==> config.mk <==
export PLATFORM = ihp-sg13g2
export DESIGN_NAME = access_controller_flat
export DESIGN_NICKNAME = d
export VERILOG_FILES = /design/src/rtl/access_pkg.sv /design/src/rtl/access_controller_if.sv /design/src/rtl/cycle_timer.sv /design/src/rtl/access_controller.sv /design/src/flat_wrapper.sv
export SDC_FILE = /design/constraint.sdc
export NUM_CORES = 1
export LEC_CHECK = 0
export ABC_AREA = 1
export BUFFER_PORTS_ARGS = -buffer_cell sg13g2_buf_2
export CAP_MARGIN = 10
export CORE_ASPECT_RATIO = 0.9
export CORE_UTILIZATION = 51
export CTS_BUF_LIST = sg13g2_buf_4 sg13g2_buf_8
export DETAILED_ROUTE_END_ITERATION = 10
export GPL_TIMING_DRIVEN = 0
export PLACE_DENSITY = 0.7
export SLEW_MARGIN = 20
export SYNTH_ARGS = -nofsm -noshare
export SYNTH_HDL_FRONTEND = slang
export SYNTH_SLANG_ARGS = --single-unit
==> constraint.sdc <==
create_clock -name clk -period 2.6 [get_ports clk]
set_input_delay 0.52 -clock clk [delete_from_list [all_inputs] [get_ports clk]]
set_output_delay 0.52 -clock clk [all_outputs]
set_load 0.05 [all_outputs]
==> src/rtl/access_pkg.sv <==
// Result codes and state encoding shared by the keypad code checker and the
// access controller, so both stages agree on what a strobed code means.
package access_pkg;

  localparam logic [2:0] RES_IDLE  = 3'b000;
  localparam logic [2:0] RES_GRANT = 3'b010;
  localparam logic [2:0] RES_DENY  = 3'b100;

  typedef enum logic [1:0] {
    ST_IDLE     = 2'd0,
    ST_UNLOCKED = 2'd1,
    ST_LOCKED   = 2'd2
  } state_t;

  typedef enum logic [1:0] {
    EV_NONE,
    EV_GRANT,
    EV_DENY,
    EV_BAD
  } event_t;

  // result is only looked at while the strobe is high, so X on an idle bus stays contained
  function automatic event_t classify(input logic stb, input logic [2:0] code);
    event_t ev;
    ev = EV_NONE;
    if (stb) begin
      case (code)
        RES_IDLE:  ev = EV_NONE;
        RES_GRANT: ev = EV_GRANT;
        RES_DENY:  ev = EV_DENY;
        default:   ev = EV_BAD;
      endcase
    end
    return ev;
  endfunction

endpackage

==> src/rtl/access_controller_if.sv <==
// Result handshake from the code checker (master) to the access controller (slave).
interface access_controller_if;
  logic [2:0] result;
  logic       result_stb;

  modport master (output result, output result_stb);
  modport slave  (input  result, input  result_stb);
endinterface

==> src/rtl/cycle_timer.sv <==
// Loadable down-counter that parks at zero; load wins over count enable.
module cycle_timer #(
  parameter int unsigned CNT_W = 27
) (
  input  logic             clk,
  input  logic             reset,
  input  logic             load,
  input  logic [CNT_W-1:0] load_val,
  input  logic             en,
  output logic             zero
);

  logic [CNT_W-1:0] count;

  always_ff @(posedge clk or posedge reset) begin
    if (reset) begin
      count <= '0;
    end else if (load) begin
      count <= load_val;
    end else if (en && (count != '0)) begin
      count <= count - CNT_W'(1);
    end
  end

  assign zero = (count == '0);

endmodule

==> src/rtl/access_controller.sv <==
// Timed unlock / consecutive-denial lockout stage driven by the code checker's
// strobed result; all state responds one cycle after the strobe.
module access_controller
  import access_pkg::*;
#(
  parameter int unsigned MAX_FAILS     = 3,
  parameter int unsigned UNLOCK_CYCLES = 50_000_000,
  parameter int unsigned LOCK_CYCLES   = 100_000_000,
  parameter int unsigned BLINK_HALF    = 12_500_000,
  parameter int unsigned CNT_W         = 27
) (
  input  logic                             clk,
  input  logic                             reset,
  access_controller_if.slave               chk,
  output logic                             unlocked,
  output logic                             locked_out,
  output logic [$clog2(MAX_FAILS+1)-1:0]   fail_count,
  output logic                             led_blink,
  output logic                             bad_result
);

  localparam int unsigned      FW        = $clog2(MAX_FAILS + 1);
  localparam logic [CNT_W-1:0] UNLOCK_LD = CNT_W'(UNLOCK_CYCLES - 1);
  localparam logic [CNT_W-1:0] LOCK_LD   = CNT_W'(LOCK_CYCLES - 1);
  localparam logic [CNT_W-1:0] BLINK_LD  = CNT_W'(BLINK_HALF - 1);

  state_t           state, state_nx;
  event_t           ev;
  logic [FW-1:0]    fail_nx;
  logic             blink_nx;
  logic             deny_locks;
  logic             tmr_load, tmr_zero;
  logic [CNT_W-1:0] tmr_val;
  logic             blk_load, blk_zero;
  logic [CNT_W-1:0] blk_val;

  assign ev         = classify(chk.result_stb, chk.result);
  assign deny_locks = (32'(fail_count) + 32'd1 >= MAX_FAILS);

  cycle_timer #(.CNT_W(CNT_W)) u_state_timer (
    .clk      (clk),
    .reset    (reset),
    .load     (tmr_load),
    .load_val (tmr_val),
    .en       (state != ST_IDLE),
    .zero     (tmr_zero)
  );

  cycle_timer #(.CNT_W(CNT_W)) u_blink_timer (
    .clk      (clk),
    .reset    (reset),
    .load     (blk_load),
    .load_val (blk_val),
    .en       (state == ST_LOCKED),
    .zero     (blk_zero)
  );

  always_ff @(posedge clk or posedge reset) begin
    if (reset) begin
      state      <= ST_IDLE;
      fail_count <= '0;
      led_blink  <= 1'b0;
      bad_result <= 1'b0;
    end else begin
      state      <= state_nx;
      fail_count <= fail_nx;
      led_blink  <= blink_nx;
      bad_result <= (ev == EV_BAD);
    end
  end

  // IDLE and UNLOCKED share strobe handling; expiry is set first so a strobe overrides it
  always_comb begin
    state_nx = state;
    fail_nx  = fail_count;
    blink_nx = led_blink;
    tmr_load = 1'b0;
    tmr_val  = '0;
    blk_load = 1'b0;
    blk_val  = '0;
    case (state)
      ST_IDLE, ST_UNLOCKED: begin
        if ((state == ST_UNLOCKED) && tmr_zero) begin
          state_nx = ST_IDLE;
        end
        if (ev == EV_GRANT) begin
          state_nx = ST_UNLOCKED;
          fail_nx  = '0;
          tmr_load = 1'b1;
          tmr_val  = UNLOCK_LD;
        end else if (ev == EV_DENY) begin
          if (deny_locks) begin
            state_nx = ST_LOCKED;
            fail_nx  = FW'(MAX_FAILS);
            tmr_load = 1'b1;
            tmr_val  = LOCK_LD;
            blk_load = 1'b1;
            blk_val  = BLINK_LD;
            blink_nx = 1'b1;
          end else begin
            state_nx = ST_IDLE;
            fail_nx  = fail_count + FW'(1);
            tmr_load = 1'b1;
          end
        end
      end
      ST_LOCKED: begin
        if (tmr_zero) begin
          state_nx = ST_IDLE;
          fail_nx  = '0;
          blink_nx = 1'b0;
          blk_load = 1'b1;
        end else if (blk_zero) begin
          blink_nx = ~led_blink;
          blk_load = 1'b1;
          blk_val  = BLINK_LD;
        end
      end
      default: state_nx = ST_IDLE;
    endcase
  end

  always_comb begin
    unlocked   = (state == ST_UNLOCKED);
    locked_out = (state == ST_LOCKED);
  end

endmodule
==> src/flat_wrapper.sv <==
// flat-port wrapper written by rule: the top's interface ports become plain ports
module access_controller_flat import access_pkg::*;
#(
  parameter int unsigned MAX_FAILS     = 3,
  parameter int unsigned UNLOCK_CYCLES = 50_000_000,
  parameter int unsigned LOCK_CYCLES   = 100_000_000,
  parameter int unsigned BLINK_HALF    = 12_500_000,
  parameter int unsigned CNT_W         = 27
)
  (clk, reset, unlocked, locked_out, fail_count, led_blink, bad_result, chk_result, chk_result_stb);
  access_controller_if chk_i ();
  input  logic clk;
  input  logic reset;
  output logic unlocked;
  output logic locked_out;
  output logic [$clog2(MAX_FAILS+1)-1:0] fail_count;
  output logic led_blink;
  output logic bad_result;
  input wire logic [$bits(chk_i.result)-1:0] chk_result;
  input wire logic [$bits(chk_i.result_stb)-1:0] chk_result_stb;
  assign chk_i.result = chk_result;
  assign chk_i.result_stb = chk_result_stb;
  access_controller #(.MAX_FAILS(MAX_FAILS), .UNLOCK_CYCLES(UNLOCK_CYCLES), .LOCK_CYCLES(LOCK_CYCLES), .BLINK_HALF(BLINK_HALF), .CNT_W(CNT_W)) u_core (.clk(clk), .reset(reset), .chk(chk_i), .unlocked(unlocked), .locked_out(locked_out), .fail_count(fail_count), .led_blink(led_blink), .bad_result(bad_result));
endmodule
==> qor.yml <==
start_util: 0.528
endpoint_kind: "register"
power.total_mw: 3.65
dp_worst_setup_slack_ns: 0.375
synth.most_common_cell: "nand2_1"
cts_buffer_depth: 2
drive_above_1_share: 0.0982
wl_metal4_um: 346
violations: "max-fanout violations"
grt_pass1_wl_um: 19400
yosys.area.top_type: "dfrbpq_1"
routed_via_density: 6.20
die-area_sq_um: 21300
gp_congestion: 0.512
fill_cells: 672
syn_inst: 452
yosys.area.top_type_share: 0.468
yosys-top-cells-area: "dfrbpq_1, nand2_1, nand3_1"
pwr_density_cell_nw_per_um2: 522
cts.clk_slew.worst_paths_ns: 0.03
io_buffers: 11
numCtsBuffers: 17
max_slew_margin: 0.863
synth_seq_cells: 60
synthSimpleGateAreaFrac: 0.316
synth_comb_area_leader: "simple AND/OR/NAND/NOR gates"
core_sq_um: 11900
hp-class: "register to register"
drt_iter0_drc: 228
fmax_mhz: 450
required_ns: 2.81
synth_compound_area_frac: 0.109
grt-ovfl-total: 0
hold_viol: 0
min_period_ns: 2.22
fin_hold_ws_ns: 0.294
totalWireLength_um: 11500
first_pass_iters: 4
critical_path_class: "register to register"
die_h_um: 140
first_global_vias: 3294
routedWlPerCell_um: 22.6
synthesis.area_sq_um: 6280
grt_usage: 0.0791
clk_latency_ns: 0.33
ctsResizeCount: 0
routed.top_layer: "Metal4"
final_nets: 513
synth_warnings: 1
cts_max_level: 4
fin_crit_sh: 0.856
io_pins: 12
maxSlewViolCount: 0
synthMuxAreaShare: 0
worst_slack_ns: 0.375
hpwl_um: 8710
synth-xor-area-share: 0.0347
cp-start-kind: "register"
grt_max_degree: 17
synth_seq_area_share: 0.468
leakagePower_nw: 341
finalSetupViolCount: 0
yosys-top-cells-count: "nand2_1, dfrbpq_1, inv_1"
synth_flop_cell: "dfrbpq_1"
drt-metal2-wl_um: 5580
grt_antenna_before_repair: 0
antenna_left: 0
timing.max_cap.violations: 0
rows: 27
tns_ns: 0
cts_root_buffer: "buf_4"
status: "finished with violations"
cp_max_fo: 8
post-cts-setup-buffers: 0
vias: 3155
synth_nets: 458
ir_drop_v: 0.00423
ctsHoldBuffers: 0
drc: 0
syn_to_final_growth_pct: 11.1
hold-path-cell-count: 2
antenna_cells: 0
route.metal3.wl_um: 5560
fanout_violations: 1
r2r_cells: 13
die_w_um: 152
arrival_ns: 2.43
avgSynthCellArea_sq_um: 13.9
worstMarginPinSlew_ns: 0.343
rsz0062_at_grt: "false"
cts_tree: "built"
ys_types: 29
taps: 0
skew_ns: 0.00263
cts_num_sinks: 60
[cell families after synthesis]
logic type	count (synthesis)
and+or+nand+nor	239
DFF	60
AOI/OAI and AO/OA	68
xor gates and xnor gates	15
buffers and inverters	70
[final cells by class]
cell class | count | area [sq um] | share of cell area
flip-flops and latches | 60 | 2940 | 0.421
multi-input cells | 322 | 2890 | 0.414
clock buffers | 17 | 392 | 0.0562
inverters | 57 | 312 | 0.0447
repair buffers | 36 | 281 | 0.0403
plain buffers | 13 | 143 | 0.0205
clock inverters | 4 | 21.8 | 0.00312
[layout by cell type (no fill, tap or decap), drive strengths merged]
master / instances
xor2: 1
inv: 61
dlygate4sd1: 1
xnor2: 14
a22oi: 20
nor2: 46
nor2b: 5
o21ai: 27
nand2b: 6
a21o: 8
nand3: 34
nand3b: 3
buf: 65
nor4: 4
and2: 1
dfrbpq: 60
nor3: 14
nand2: 114
a21oi: 13
nand4: 12
[metal layers]
layer,up-vias,GRT usage
Metal5,-,0
Metal4,0,0.00327
Metal3,83,0.134
Metal2,1432,0.186
Metal1,1640,-
[power by group]
part	total, mW	switching [mW]	internal [mW]
clock network	0.728	0.261	0.467
logic	1.02	0.624	0.397
registers	1.90	0.165	1.73
total	3.65	1.05	2.60
[stage by stage]
stage                util  std cells  instance area (sq um)
floorplan               -        452                   6280
global placement    0.536        463                   6380
detailed placement  0.551        488                   6560
CTS                 0.586        509                   6980
global route        0.586        509                   6980
finish              0.586        509                   6980
[path summary, 6_finish.rpt]
| check | from | endpoint | slack (ns) |
|---|---|---|---|
| min reg2reg | u_core.u_blink_timer.count[8] | u_core.u_blink_timer.count[8] | 0.29 |
| max reg2reg | u_core.u_blink_timer.count[0] | u_core.u_blink_timer.count[19] | 0.38 |
| max in group asynchronous | reset | u_core.u_blink_timer.count[24] | 1.28 |
| min in group asynchronous | reset | u_core.u_state_timer.count[9] | 0.54 |
| max | u_core.u_blink_timer.count[0] | u_core.u_blink_timer.count[19] | 0.38 |
| min | u_core.u_blink_timer.count[8] | u_core.u_blink_timer.count[8] | 0.29 |
[flip-flops by register name, indices dropped and copies added, names as in the netlist]
| register | count |
|---|---|
| u_core.bad_result | 1 |
| u_core.led_blink | 1 |
| u_core.u_state_timer.count | 27 |
| u_core.u_blink_timer.count | 27 |
| u_core.fail_count | 2 |
| u_core.state | 2 |
[worst max-delay path, cell delays in order (launching register included)]
cell and delay [ns]:
dfrbpq_1 0.18, nor2_2 0.08, nand3_1 0.19, nor2_2 0.17, nand3_1 0.25, nor3_2 0.26
nand3_1 0.23, nor2b_2 0.16, inv_2 0.07, nor2_2 0.09, nor2_2 0.10, buf_8 0.11
buf_1 0.14, nand3_1 0.07
Note: power is estimated with default switching activity, not from simulation.
